--- config.mk ---
export PLATFORM = ihp-sg13g2
export DESIGN_NAME = dmem_arbiter
export DESIGN_NICKNAME = d
export VERILOG_FILES = /design/src/rtl/dmem_arbiter.sv
export SDC_FILE = /design/constraint.sdc
export NUM_CORES = 1
export LEC_CHECK = 0
export BUFFER_PORTS_ARGS = -buffer_cell sg13g2_buf_2
export CAP_MARGIN = 30
export CORE_MARGIN = 20
export CORE_UTILIZATION = 45
export DETAILED_ROUTE_END_ITERATION = 12
export PLACE_DENSITY_LB_ADDON = 0.12
export REMOVE_ABC_BUFFERS = 1
export SLEW_MARGIN = 15
export SYNTH_ARGS = -nofsm -noshare
export SYNTH_HDL_FRONTEND = slang
export SYNTH_SLANG_ARGS = --single-unit
--- constraint.sdc ---
create_clock -name clk_i -period 1.88 [get_ports clk_i]
set_clock_uncertainty 0.05 [all_clocks]
set_input_delay 0.282 -clock clk_i [delete_from_list [all_inputs] [get_ports clk_i]]
set_output_delay 0.282 -clock clk_i [all_outputs]
set_load 0.05 [all_outputs]
--- src/rtl/dmem_arbiter.sv ---
// -----------------------------------------------------------------------------
// dmem_arbiter
//
// Two-port arbiter and access sequencer for the shared single-port data
// memory. Port 0 is the CPU MEM stage, port 1 is the DMA/debug loader. One
// request is granted at a time. The winner's access type, address and write
// data are latched, and the memory strobes are held for LATENCY cycles. The
// granted port then gets a one-cycle acknowledge, with read data for reads.
//
// Handshake (both ports): a requester raises req with we/addr/wdata and holds
// req high until it samples ack high at a rising edge. In the following cycle
// it drops req, unless it is issuing a new request. req/we/addr/wdata are only
// looked at in IDLE, and the winner's fields are latched on that edge. Changes
// during ACCESS or DONE have no effect.
//
// Configuration macro: DMEM_ARB_ROUND_ROBIN_EN
//   defined   : simultaneous requests go to the port not equal to grant_o
//   undefined : fixed priority, port 0 wins contention
//
// Parameters:
//   LATENCY       cycles the memory strobes are held per access (1..15)
//
// Ports:
//   clk_i         clock, all state on rising edge
//   rst_i         asynchronous active-low reset
//   p0_req_i      port 0 request, held until p0_ack_o
//   p0_we_i       port 0 access type (1 = write, 0 = read)
//   p0_addr_i     port 0 word address
//   p0_wdata_i    port 0 write data
//   p0_ack_o      port 0 one-cycle completion pulse
//   p0_rdata_o    port 0 read data, valid with ack and held afterwards
//   p1_*          same as port 0, for port 1
//   mem_read_o    memory read strobe
//   mem_write_o   memory write strobe
//   mem_addr_o    memory address (last latched value outside ACCESS)
//   mem_wdata_o   memory write data (last latched value outside ACCESS)
//   mem_rdata_i   memory read data
//   busy_o        high in any state other than IDLE
//   grant_o       index of the current or last granted port
//   state_o       debug view of the FSM state (IDLE=0, ACCESS=1, DONE=2)
// -----------------------------------------------------------------------------
module dmem_arbiter #(
    parameter int unsigned LATENCY = 2
) (
    input  logic        clk_i,
    input  logic        rst_i,

    input  logic        p0_req_i,
    input  logic        p0_we_i,
    input  logic [31:0] p0_addr_i,
    input  logic [31:0] p0_wdata_i,
    output logic        p0_ack_o,
    output logic [31:0] p0_rdata_o,

    input  logic        p1_req_i,
    input  logic        p1_we_i,
    input  logic [31:0] p1_addr_i,
    input  logic [31:0] p1_wdata_i,
    output logic        p1_ack_o,
    output logic [31:0] p1_rdata_o,

    output logic        mem_read_o,
    output logic        mem_write_o,
    output logic [31:0] mem_addr_o,
    output logic [31:0] mem_wdata_o,
    input  logic [31:0] mem_rdata_i,

    output logic        busy_o,
    output logic        grant_o,
    output logic [1:0]  state_o
);

    localparam logic [1:0] ST_IDLE   = 2'd0;
    localparam logic [1:0] ST_ACCESS = 2'd1;
    localparam logic [1:0] ST_DONE   = 2'd2;

    // The counter counts down to 0 inside ACCESS, so loading LATENCY-1 gives
    // exactly LATENCY strobe cycles.
    localparam logic [3:0] CNT_LOAD = 4'(LATENCY - 1);

    logic [1:0]  state_q, state_d;
    logic [3:0]  cnt_q, cnt_d;
    logic        grant_q, grant_d;
    logic        we_q, we_d;
    logic [31:0] addr_q, addr_d;
    logic [31:0] wdata_q, wdata_d;
    logic [31:0] p0_rdata_q, p0_rdata_d;
    logic [31:0] p1_rdata_q, p1_rdata_d;

    logic        any_req;
    logic        winner;

    assign any_req = p0_req_i | p1_req_i;

    // Winner selection, only meaningful when any_req is high.
    always_comb begin
`ifdef DMEM_ARB_ROUND_ROBIN_EN
        if (p0_req_i && p1_req_i) begin
            winner = ~grant_q;
        end else begin
            winner = p1_req_i;
        end
`else
        winner = ~p0_req_i;
`endif
    end

    always_comb begin
        state_d    = state_q;
        cnt_d      = cnt_q;
        grant_d    = grant_q;
        we_d       = we_q;
        addr_d     = addr_q;
        wdata_d    = wdata_q;
        p0_rdata_d = p0_rdata_q;
        p1_rdata_d = p1_rdata_q;

        case (state_q)
            ST_IDLE: begin
                if (any_req) begin
                    grant_d = winner;
                    if (winner) begin
                        we_d    = p1_we_i;
                        addr_d  = p1_addr_i;
                        wdata_d = p1_wdata_i;
                    end else begin
                        we_d    = p0_we_i;
                        addr_d  = p0_addr_i;
                        wdata_d = p0_wdata_i;
                    end
                    cnt_d   = CNT_LOAD;
                    state_d = ST_ACCESS;
                end
            end

            ST_ACCESS: begin
                if (cnt_q == 4'd0) begin
                    // Last strobe cycle: the memory read path is sampled here.
                    if (!we_q) begin
                        if (grant_q) begin
                            p1_rdata_d = mem_rdata_i;
                        end else begin
                            p0_rdata_d = mem_rdata_i;
                        end
                    end
                    state_d = ST_DONE;
                end else begin
                    cnt_d = cnt_q - 4'd1;
                end
            end

            ST_DONE: begin
                state_d = ST_IDLE;
            end

            default: begin
                state_d = ST_IDLE;
            end
        endcase
    end

    always_ff @(posedge clk_i or negedge rst_i) begin
        if (!rst_i) begin
            state_q    <= ST_IDLE;
            cnt_q      <= 4'd0;
            grant_q    <= 1'b1;   // port 0 wins the first contention
            we_q       <= 1'b0;
            addr_q     <= 32'd0;
            wdata_q    <= 32'd0;
            p0_rdata_q <= 32'd0;
            p1_rdata_q <= 32'd0;
        end else begin
            state_q    <= state_d;
            cnt_q      <= cnt_d;
            grant_q    <= grant_d;
            we_q       <= we_d;
            addr_q     <= addr_d;
            wdata_q    <= wdata_d;
            p0_rdata_q <= p0_rdata_d;
            p1_rdata_q <= p1_rdata_d;
        end
    end

    // Strobes decode straight from the state register, so an asynchronous
    // reset drops them immediately.
    assign mem_read_o  = (state_q == ST_ACCESS) & ~we_q;
    assign mem_write_o = (state_q == ST_ACCESS) &  we_q;
    assign mem_addr_o  = addr_q;
    assign mem_wdata_o = wdata_q;

    assign p0_ack_o    = (state_q == ST_DONE) & ~grant_q;
    assign p1_ack_o    = (state_q == ST_DONE) &  grant_q;
    assign p0_rdata_o  = p0_rdata_q;
    assign p1_rdata_o  = p1_rdata_q;

    assign busy_o      = (state_q != ST_IDLE);
    assign grant_o     = grant_q;
    assign state_o     = state_q;

endmodule

==> out/metrics.csv, run 1 <==
metric,value,unit
Worst-Margin Slew,249,ps
die width,196,um
post-CTS resize count,0,
number of tapcells,0,
die height,196,um
Setup-failing EPs final,0,
initial antenna violation count,0,
area of the core,0.0234,mm2
worst-path cell chain,nor2_1 -> nand2b_1 -> buf_1 -> buf_2 -> buf_1 -> buf_1 -> o21ai_1,
die area,0.0382,mm2
status,"complete, but fails checks",
Worst path slowest cell,dfrbpq_1,
port bufs,301,
Hold Path Depth,2,
DR WL/cell,29.8,um
Post-Syn Area,0.0109,mm2
WP data required,2060,ps
"Data arrival, critical path",1620,ps
RePlAce Congestion,0.666,
synth warn,1,
failing checks,fanout limit,
Metal4 routed WL,346,um
Num CTS Buffers,49,
total track usage,0.0977,
layout net count,1100,
Post-DRT Antenna Nets,0,
total negative slack,0,ps
global-route wire length before repair,41900,um
Worst path depth,7,
Via density,5.46,
average size of a mapped cell,20.3,um2
highest routed layer,Metal4,
Hold Fails Final Rpt,0,
Slowest Stage Delay on Critical Path,210,ps
H-tree depth,5,
layout cell share with drive strength beyond 1,0.382,
proportion of synthesized area in mux cells,0.108,
post-synthesis cell type count,25,
max-fanout violation count,1,
simple-gate share of the synthesized area,0.122,
initial core utilization,0.464,
largest net degree at the start of global routing,17,
Synth Instances,535,
CTS tree,built,
post-synthesis compound-gate area fraction,0.111,
FF-to-FF path depth,7,
critical path endpoint category,flop,
vias in the first global route,5597,
critical path's most frequent cell,buf_1,
I/O pin total,302,
normalized max-slew margin,0.901,
P&R area growth vs syn,40.9,%
"Clk Latency, worst-skew pair",370,ps
post-synth top area share,0.612,
"Seq/Total Area, Yosys",0.612,
total power,15.2,mW
Via Count,5130,
largest cells by area after synthesis,"dfrbpq_1 61%, mux2_1 11%, nor2b_1 5.6%",
post-layout min period,1440,ps
"Remaining Overflow, GRT",0,
post-CTS setup buffer count,0,
Max rail drop VDD,6.24,mV
max frequency,697,MHz
combinational family with the most area after synthesis,simple AND/OR/NAND/NOR gates,
Max-cap violations,0,
RSZ-0062 raised after global routing,false,
DRT iter0 DRCs,188,
Post-DP HPWL,23300,um
Root Buffer Master,buf_8,
fin util,0.654,
router iterations before antenna repair,4,
Worst Path Max Fanout,8,
xor/xnor share of the synthesized area,0,
Worst Path Buf+Inv,4,
cell taking the most area after synthesis,dfrbpq_1,
row cnt,40,
Longest Clk Path Bufs,3,
Final Max Tran Viols,0,
Pleak,639,nW
# hold bufs at CTS,0,
CP top delay family,buffers and inverters,
CP startpoint kind,flop,
critical setup path kind,flop to flop,
DRC errors left,0,
post-synthesis sequential element count,136,
Final Cycle Share,0.763,
WL Metal3,13900,um
pwr/cell area,992,mW/mm2
ANT cells,0,
total clock sinks,136,
HP Class,input port to flop,
total wire length,28000,um
clock slew at reported path FFs,20,ps
Metal2 wire length,13800,um
layout make-up:
type | count | area (um2)
fill | 1128 | 8110
clock buffer | 49 | 1500
multi-input combinational | 356 | 3710
clock inverter | 8 | 43.5
sequential | 136 | 6660
inverter | 5 | 27.2
timing repair buffer | 386 | 3380
metrics by stage:
stage          hold WS, ps  setup WS, ps  cells  cell area (um2)
2_1_floorplan          213          -888    497            10400
3_3_place_gp           221           532    881            13800
3_5_place_dp           225           284    883            13800
4_1_cts               40.9           438    940            15300
5_1_grt               29.4           308    940            15300
6_report              62.3           445    940            15300
Yosys cell counts (all sizes together):
master,count
nand2b,2
nor2b,67
inv,5
nor3,3
or2,1
o21ai,66
nand2,67
nor2,6
nor4,1
a22oi,1
a21o,1
a21oi,65
nand3,5
nand3b,1
dfrbpq,136
buf,38
mux2,65
and2,4
or4,1
worst register-to-register path, delay by kind of cell (launching register included):
family / cells / stage delay (ps)
compound gates: 1 / 120
buf+inv: 4 / 570
flops: 1 / 210
simple gates: 2 / 350
worst paths after layout:
kind	from	endpoint	slack (ps)
worst max-delay path	state_o[1]	we_q	440
worst min-delay path	mem_rdata_i[22]	p1_rdata_o[22]	60
worst max register to register	state_o[1]	we_q	440
worst min register to register	mem_addr_o[21]	mem_addr_o[21]	230
max in group asynchronous	rst_i	we_q	1130
min in group asynchronous	rst_i	p0_rdata_o[18]	290
routing by layer:
layer,up-vias,track usage
Metal5,-,0
Metal1,2739,-
Metal2,2334,0.224
Metal4,0,0.000809
Metal3,57,0.171
report_power, final:
part           switching, mW  total [mW]  internal, mW
sequential             0.506        6.36          5.85
combinational           3.59        5.28          1.70
clock                   1.04        3.57          2.53
total                   5.13        15.2          10.1
kinds of logic after synthesis:
kind of cell	Yosys count
AOI/OAI and AO/OA	133
buffers and inverters	43
DFF	136
muxes	65
and+or+nand+nor	158
state kept, by name, indices dropped and copies added (netlist names):
signal,cells
cnt_q,4
grant_o,1
p1_rdata_o,32
mem_addr_o,32
state_o,2
p0_rdata_o,32
mem_wdata_o,32
we_q,1
placed cells by master (no fill, tap or decap):
cell / synthesis / final
buf_2: 10 / 306
dfrbpq_1: 136 / 136
buf_1: 20 / 78
nor2b_1: 67 / 67
nand2_1: 66 / 66
o21ai_1: 66 / 66
a21oi_1: 65 / 65
mux2_1: 65 / 65
buf_8: 4 / 34
buf_16: 3 / 16
inv_1: 5 / 13
nor2_1: 6 / 6
nand3_1: 5 / 5
and2_1: 4 / 4
nand2b_1: 2 / 2
nor3_1: 2 / 2
or4_1: 1 / 1
nor3_2: 1 / 1
nand2_2: 1 / 1
or2_1: 1 / 1
nor4_1: 1 / 1
nand3b_1: 1 / 1
a21o_1: 1 / 1
a22oi_1: 1 / 1
buf_4: 1 / 1
Note: power is estimated with default switching activity, not from simulation.
==> run 2, diff against run 1 <==
--- a/config.mk
+++ b/config.mk
@@ -8,7 +8,7 @@
 export BUFFER_PORTS_ARGS = -buffer_cell sg13g2_buf_2
 export CAP_MARGIN = 30
 export CORE_MARGIN = 20
-export CORE_UTILIZATION = 45
+export CORE_UTILIZATION = 44
 export DETAILED_ROUTE_END_ITERATION = 12
 export PLACE_DENSITY_LB_ADDON = 0.12
 export REMOVE_ABC_BUFFERS = 1
==> constraint.sdc (replaced) <==
create_clock -name clk_i -period 1.2 [get_ports clk_i]
set_clock_uncertainty 0.05 [all_clocks]
set_input_delay 0.18 -clock clk_i [delete_from_list [all_inputs] [get_ports clk_i]]
set_output_delay 0.18 -clock clk_i [all_outputs]
set_load 0.05 [all_outputs]
==> out/metrics.csv, run 2 (synthesis gave the netlist of run 1 again) <==
metric,value,unit,change
status,"complete, but fails checks",,unchanged
failing checks,fanout limit,,unchanged
Num CTS Buffers,49,,unchanged
max frequency,840,MHz,was 697 MHz
total placed cells including tap cells,905,,was 883
RSZ-0062 raised after global routing,true,,was false
RePlAce Congestion,0.648,,was 0.666
Slowest Stage Delay on Critical Path,230,ps,was 210 ps
Finished Cell Area,0.0173,mm2,was 0.0153 mm2
ANT cells,0,,unchanged
HP Class,input port to flop,,unchanged
Post-DP HPWL,23500,um,was 23300 um
Max rail drop VDD,18.7,mV,was 6.24 mV
"Clk Latency, worst-skew pair",360,ps,was 370 ps
"Remaining Overflow, GRT",0,,unchanged
CP top delay family,simple AND/OR/NAND/NOR gates,,was buffers and inverters
Worst-Margin Slew,244,ps,was 249 ps
initial antenna violation count,0,,unchanged
PnR worst setup slack,9.70,ps,was 445 ps
CTS tree,built,,unchanged
WP data required,1390,ps,was 2060 ps
clock slew at reported path FFs,20,ps,about the same
Post-DRT Antenna Nets,0,,unchanged
area of the core,0.0237,mm2,was 0.0234 mm2
global-route wire length before repair,45400,um,was 41900 um
vias in the first global route,5991,,was 5597
CP Launch Point,cnt_q[0],,was state_o[1]
Hold Fails Final Rpt,0,,unchanged
WL Metal3,14400,um,was 13900 um
Metal2 wire length,16400,um,was 13800 um
r2r setup slk,10,ps,was 440 ps
normalized max-slew margin,0.903,,was 0.901
total clock sinks,136,,unchanged
Worst Path Buf+Inv,2,,was 4
total wire length,31400,um,was 28000 um
router iterations before antenna repair,4,,unchanged
die width,197,um,was 196 um
CP startpoint kind,flop,,unchanged
Hold Path Depth,3,,was 2
fin util,0.730,,was 0.654
"commonest cells after routing, fill and taps aside","315 x buf_2, 134 x dfrbpq_1, 72 x dlygate4sd3_1",,"was 306 x buf_2, 136 x dfrbpq_1, 78 x buf_1"
P&R area growth vs syn,59.1,%,was 40.9%
total track usage,0.104,,was 0.0977
H-tree depth,5,,unchanged
worst r2r src,cnt_q[0],,was state_o[1]
FF-to-FF path depth,6,,was 7
DR WL/cell,29.9,um,was 29.8 um
end of the worst register-to-register path,p0_rdata_o[3],,was we_q
Final Max Tran Viols,0,,unchanged
"Cell Count, Final, Fillers Out",1050,,was 940
placed cell area,0.0143,mm2,was 0.0138 mm2
Root Buffer Master,buf_8,,unchanged
I/O pin total,302,,unchanged
Final Cycle Share,0.992,,was 0.763
Longest Clk Path Bufs,3,,unchanged
die area,0.0389,mm2,was 0.0382 mm2
total negative slack,0,ps,unchanged
Metal4 routed WL,625,um,was 346 um
DRT iter0 DRCs,225,,was 188
largest net degree at the start of global routing,17,,unchanged
worst-path cell chain,or4_1 -> nor3_2 -> buf_1 -> nand2_2 -> buf_4 -> mux2_1,,was nor2_1 -> nand2b_1 -> buf_1 -> buf_2 -> buf_1 -> buf_1 -> o21ai_1
Via Count,5690,,was 5130
critical path endpoint category,flop,,unchanged
number of tapcells,0,,unchanged
"most common cell after layout, fill and taps aside",buf_2,,unchanged
pre-CTS WS,-40.0,ps,was 284 ps
max-fanout violation count,1,,unchanged
port bufs,301,,unchanged
total power,25.0,mW,was 15.2 mW
Setup-failing EPs final,0,,unchanged
final hold slack,11.8,ps,was 62.3 ps
die height,197,um,was 196 um
layout net count,1210,,was 1100
layout cell share with drive strength beyond 1,0.395,,was 0.382
pwr/cell area,1440,mW/mm2,was 992 mW/mm2
initial core utilization,0.459,,was 0.464
Worst path depth,6,,was 7
CP endpoint,p0_rdata_o[3],,was we_q
row cnt,40,,unchanged
Worst Path Max Fanout,8,,unchanged
post-layout min period,1190,ps,was 1440 ps
Via density,5.42,,was 5.46
critical setup path kind,flop to flop,,unchanged
Worst path slowest cell,or4_1,,was dfrbpq_1
"Data arrival, critical path",1380,ps,was 1620 ps
Pleak,591,nW,was 639 nW
Max-cap violations,0,,unchanged
DRC errors left,0,,unchanged
==> run 2: changes by cell type in the layout (fill, tap and decap cells not counted), moves of 2 or more <==
| cell | delta |
|---|---|
| and2_2 | +2 |
| buf_2 | +9 |
| dlygate4sd3_1 | +72 |
| dfrbpq_2 | +2 |
| buf_8 | +20 |
| nor2_2 | +3 |
| dfrbpq_1 | -2 |
| and2_1 | -2 |
| buf_1 | -8 |
| buf_4 | +16 |
| nor2_1 | -3 |
==> run 2: power breakdown <==
group	switching, mW	total, mW	internal, mW
sequential	0.815	9.99	9.18
combinational	5.92	9.36	3.44
clock	1.66	5.63	3.97
==> run 2: area by class of cell <==
type | instances | area [um2]
clock buffers | 49 | 1500
fillers | 956 | 6420
flip-flops and latches | 136 | 6670
clock inverters | 8 | 43.5
repair buffers | 496 | 5330
multi-input cells | 356 | 3740
inverters | 5 | 32.7
==> run 2: worst min path at each step <==
stage | slack, ps | to | startpoint
global route | 1 | mem_addr_o[5] | p0_addr_i[5]
detailed placement | 230 | mem_addr_o[9] | mem_addr_o[9]
global placement | 220 | mem_addr_o[3] | mem_addr_o[3]
floorplan | 210 | cnt_q[3] | cnt_q[3]
CTS | 1 | mem_addr_o[7] | p0_addr_i[7]
finish | 10 | mem_wdata_o[17] | p0_wdata_i[17]
==> run 2: repair_timing <==
item	4_1_cts	5_1_grt
gates resized for setup	18	16
gates cloned	0	0
pin swaps	3	3
hold endpoints to repair	103	1
hold buffers	71	1
setup buffers	2	14
setup endpoints to repair	7	46
==> run 2: worst min-delay path, delay by kind of cell <==
family	cells	cell delay, ps
compound gates	2	150
buf+inv	1	60
==> run 2: routing by layer <==
layer   vias to the layer above  part of all wire  global-route usage
Metal4                        0             0.020             0.00194
Metal1                     2963                 -                   -
Metal3                      102              0.46               0.171
Metal2                     2625              0.52               0.254
Metal5                        -                 0                   0
==> run 3, diff against run 2 <==
--- a/config.mk
+++ b/config.mk
@@ -11,7 +11,6 @@
 export CORE_UTILIZATION = 44
 export DETAILED_ROUTE_END_ITERATION = 12
 export PLACE_DENSITY_LB_ADDON = 0.12
-export REMOVE_ABC_BUFFERS = 1
 export SLEW_MARGIN = 15
 export SYNTH_ARGS = -nofsm -noshare
 export SYNTH_HDL_FRONTEND = slang
==> out/metrics.csv, run 3 (synthesis gave the netlist of run 1 again) <==
metric,value,unit,change
Hold Fails Final Rpt,0,,unchanged
status,"complete, but fails checks",,unchanged
total clock sinks,136,,unchanged
end of the worst register-to-register path,p1_rdata_o[13],,was p0_rdata_o[3]
WP data required,1400,ps,was 1390 ps
Post-DP HPWL,23600,um,was 23500 um
multi-input logic area,0.00372,mm2,was 0.00374 mm2
Mapped Nets,701,,
max-fanout violation count,1,,unchanged
area of the core,0.0237,mm2,unchanged
CP endpoint,p1_rdata_o[13],,was p0_rdata_o[3]
critical path endpoint category,flop,,unchanged
"commonest cells after routing, fill and taps aside","319 x buf_2, 134 x dfrbpq_1, 81 x dlygate4sd3_1",,"was 315 x buf_2, 134 x dfrbpq_1, 72 x dlygate4sd3_1"
DRC errors left,0,,unchanged
"Data arrival, critical path",1390,ps,was 1380 ps
layout net count,1214,,was 1210
total negative slack,0,ps,unchanged
r2r setup slk,5,ps,was 10 ps
row cnt,40,,unchanged
router iterations before antenna repair,4,,unchanged
vias in the first global route,6028,,was 5991
register area,0.00667,mm2,unchanged
RePlAce Congestion,0.639,,was 0.648
Root Buffer Master,buf_8,,unchanged
I/O pin total,302,,unchanged
total track usage,0.105,,was 0.104
Via Count,5742,,was 5690
global-route wire length before repair,45600,um,was 45400 um
CP startpoint kind,flop,,unchanged
DRT iter0 DRCs,299,,was 225
die height,197,um,unchanged
initial core utilization,0.459,,unchanged
HP Class,input port to flop,,unchanged
Worst-Margin Slew,237,ps,was 244 ps
Via density,5.45,,was 5.42
initial antenna violation count,0,,unchanged
die width,197,um,unchanged
number of fillers in the final layout,990,,was 956
"Remaining Overflow, GRT",0,,unchanged
normalized max-slew margin,0.906,,was 0.903
Final Max Tran Viols,0,,unchanged
Max rail drop VDD,21.9,mV,was 18.7 mV
clock slew at reported path FFs,20,ps,about the same
failing checks,fanout limit,,unchanged
FF-to-FF path depth,6,,unchanged
Setup-failing EPs final,0,,unchanged
PnR worst setup slack,4.80,ps,was 9.70 ps
"Clk Latency, worst-skew pair",360,ps,about the same
P&R area growth vs syn,57.9,%,was 59.1%
critical setup path kind,flop to flop,,unchanged
layout cell share with drive strength beyond 1,0.380,,was 0.395
total wire length,31400,um,about the same
H-tree depth,5,,unchanged
number of tapcells,0,,unchanged
Post-DRT Antenna Nets,0,,unchanged
Pleak,590,nW,was 591 nW
CTS tree,built,,unchanged
Max-cap violations,0,,unchanged
pre-CTS WS,1.40,ps,was -40.0 ps
worst r2r src,cnt_q[2],,was cnt_q[0]
Worst Path Max Fanout,8,,unchanged
Num CTS Buffers,49,,unchanged
"most common cell after layout, fill and taps aside",buf_2,,unchanged
Final Cycle Share,0.996,,was 0.992
post-layout min period,1200,ps,was 1190 ps
max frequency,837,MHz,was 840 MHz
ANT cells,0,,unchanged
largest net degree at the start of global routing,17,,unchanged
RSZ-0062 raised after global routing,true,,unchanged
Longest Clk Path Bufs,3,,unchanged
total power,24.5,mW,was 25.0 mW
port bufs,301,,unchanged
DR WL/cell,29.7,um,was 29.9 um
pwr/cell area,1430,mW/mm2,was 1440 mW/mm2
CP Launch Point,cnt_q[2],,was cnt_q[0]
die area,0.0389,mm2,unchanged
run 3: worst max-delay path, stage by stage, from the launching register on:
cell,delay (ps)
dfrbpq_1,170
or4_1,230
nor3_2,120
and2_2,150
buf_8,100
buf_1,100
mux2_1,160
run 3: per-layer routing:
layer / up-vias / wire length (um) / track usage
Metal1: 2968 / - / -
Metal4: 6 / 1110 / 0.00730
Metal5: - / 16 / 0
Metal3: 143 / 13700 / 0.165
Metal2: 2625 / 16500 / 0.261
run 3: power by group:
group	internal (mW)	switching, mW	total (mW)
Combinational	3.16	5.79	8.95
Clock	3.96	1.63	5.59
Sequential	9.18	0.812	9.99
Total	16.3	8.23	24.5
run 3: what timing repair did:
action,CTS,global route
hold endpoints to repair,110,1
endpoints found under the setup margin,5,29
resized for setup,12,9
hold buffers,80,1
pin swaps,1,3
setup buffers,4,10
run 3: area by class of cell:
| class | instances | area share |
|---|---|---|
| clock inverters | 8 | 0.00253 |
| flip-flops and latches | 136 | 0.388 |
| repair buffers | 500 | 0.304 |
| clock buffers | 49 | 0.0875 |
| inverters | 5 | 0.00158 |
| multi-input cells | 356 | 0.217 |
run 3: worst min path at each step:
stage	slack (ps)	to	depth (start not counted)	start
finish	8	mem_wdata_o[3]	3	p0_wdata_i[3]
global route	1	mem_wdata_o[15]	4	p1_wdata_i[15]
CTS	0.06	mem_addr_o[0]	3	p0_addr_i[0]
detailed placement	220	cnt_q[3]	2	cnt_q[3]
global placement	220	mem_addr_o[28]	2	mem_addr_o[28]
floorplan	210	cnt_q[3]	2	cnt_q[3]
run 3: metrics by stage:
stage | area (um2) | hold WS (ps) | cells | utilization
5_1_grt | 17200 | 0.961 | 1054 | 0.724
2_1_floorplan | 10900 | 213 | 535 | -
3_5_place_dp | 14100 | 225 | 902 | 0.594
4_1_cts | 17000 | 0.0566 | 1043 | 0.718
6_report | 17200 | 7.75 | 1054 | 0.724
3_3_place_gp | 14100 | 221 | 901 | 0.593
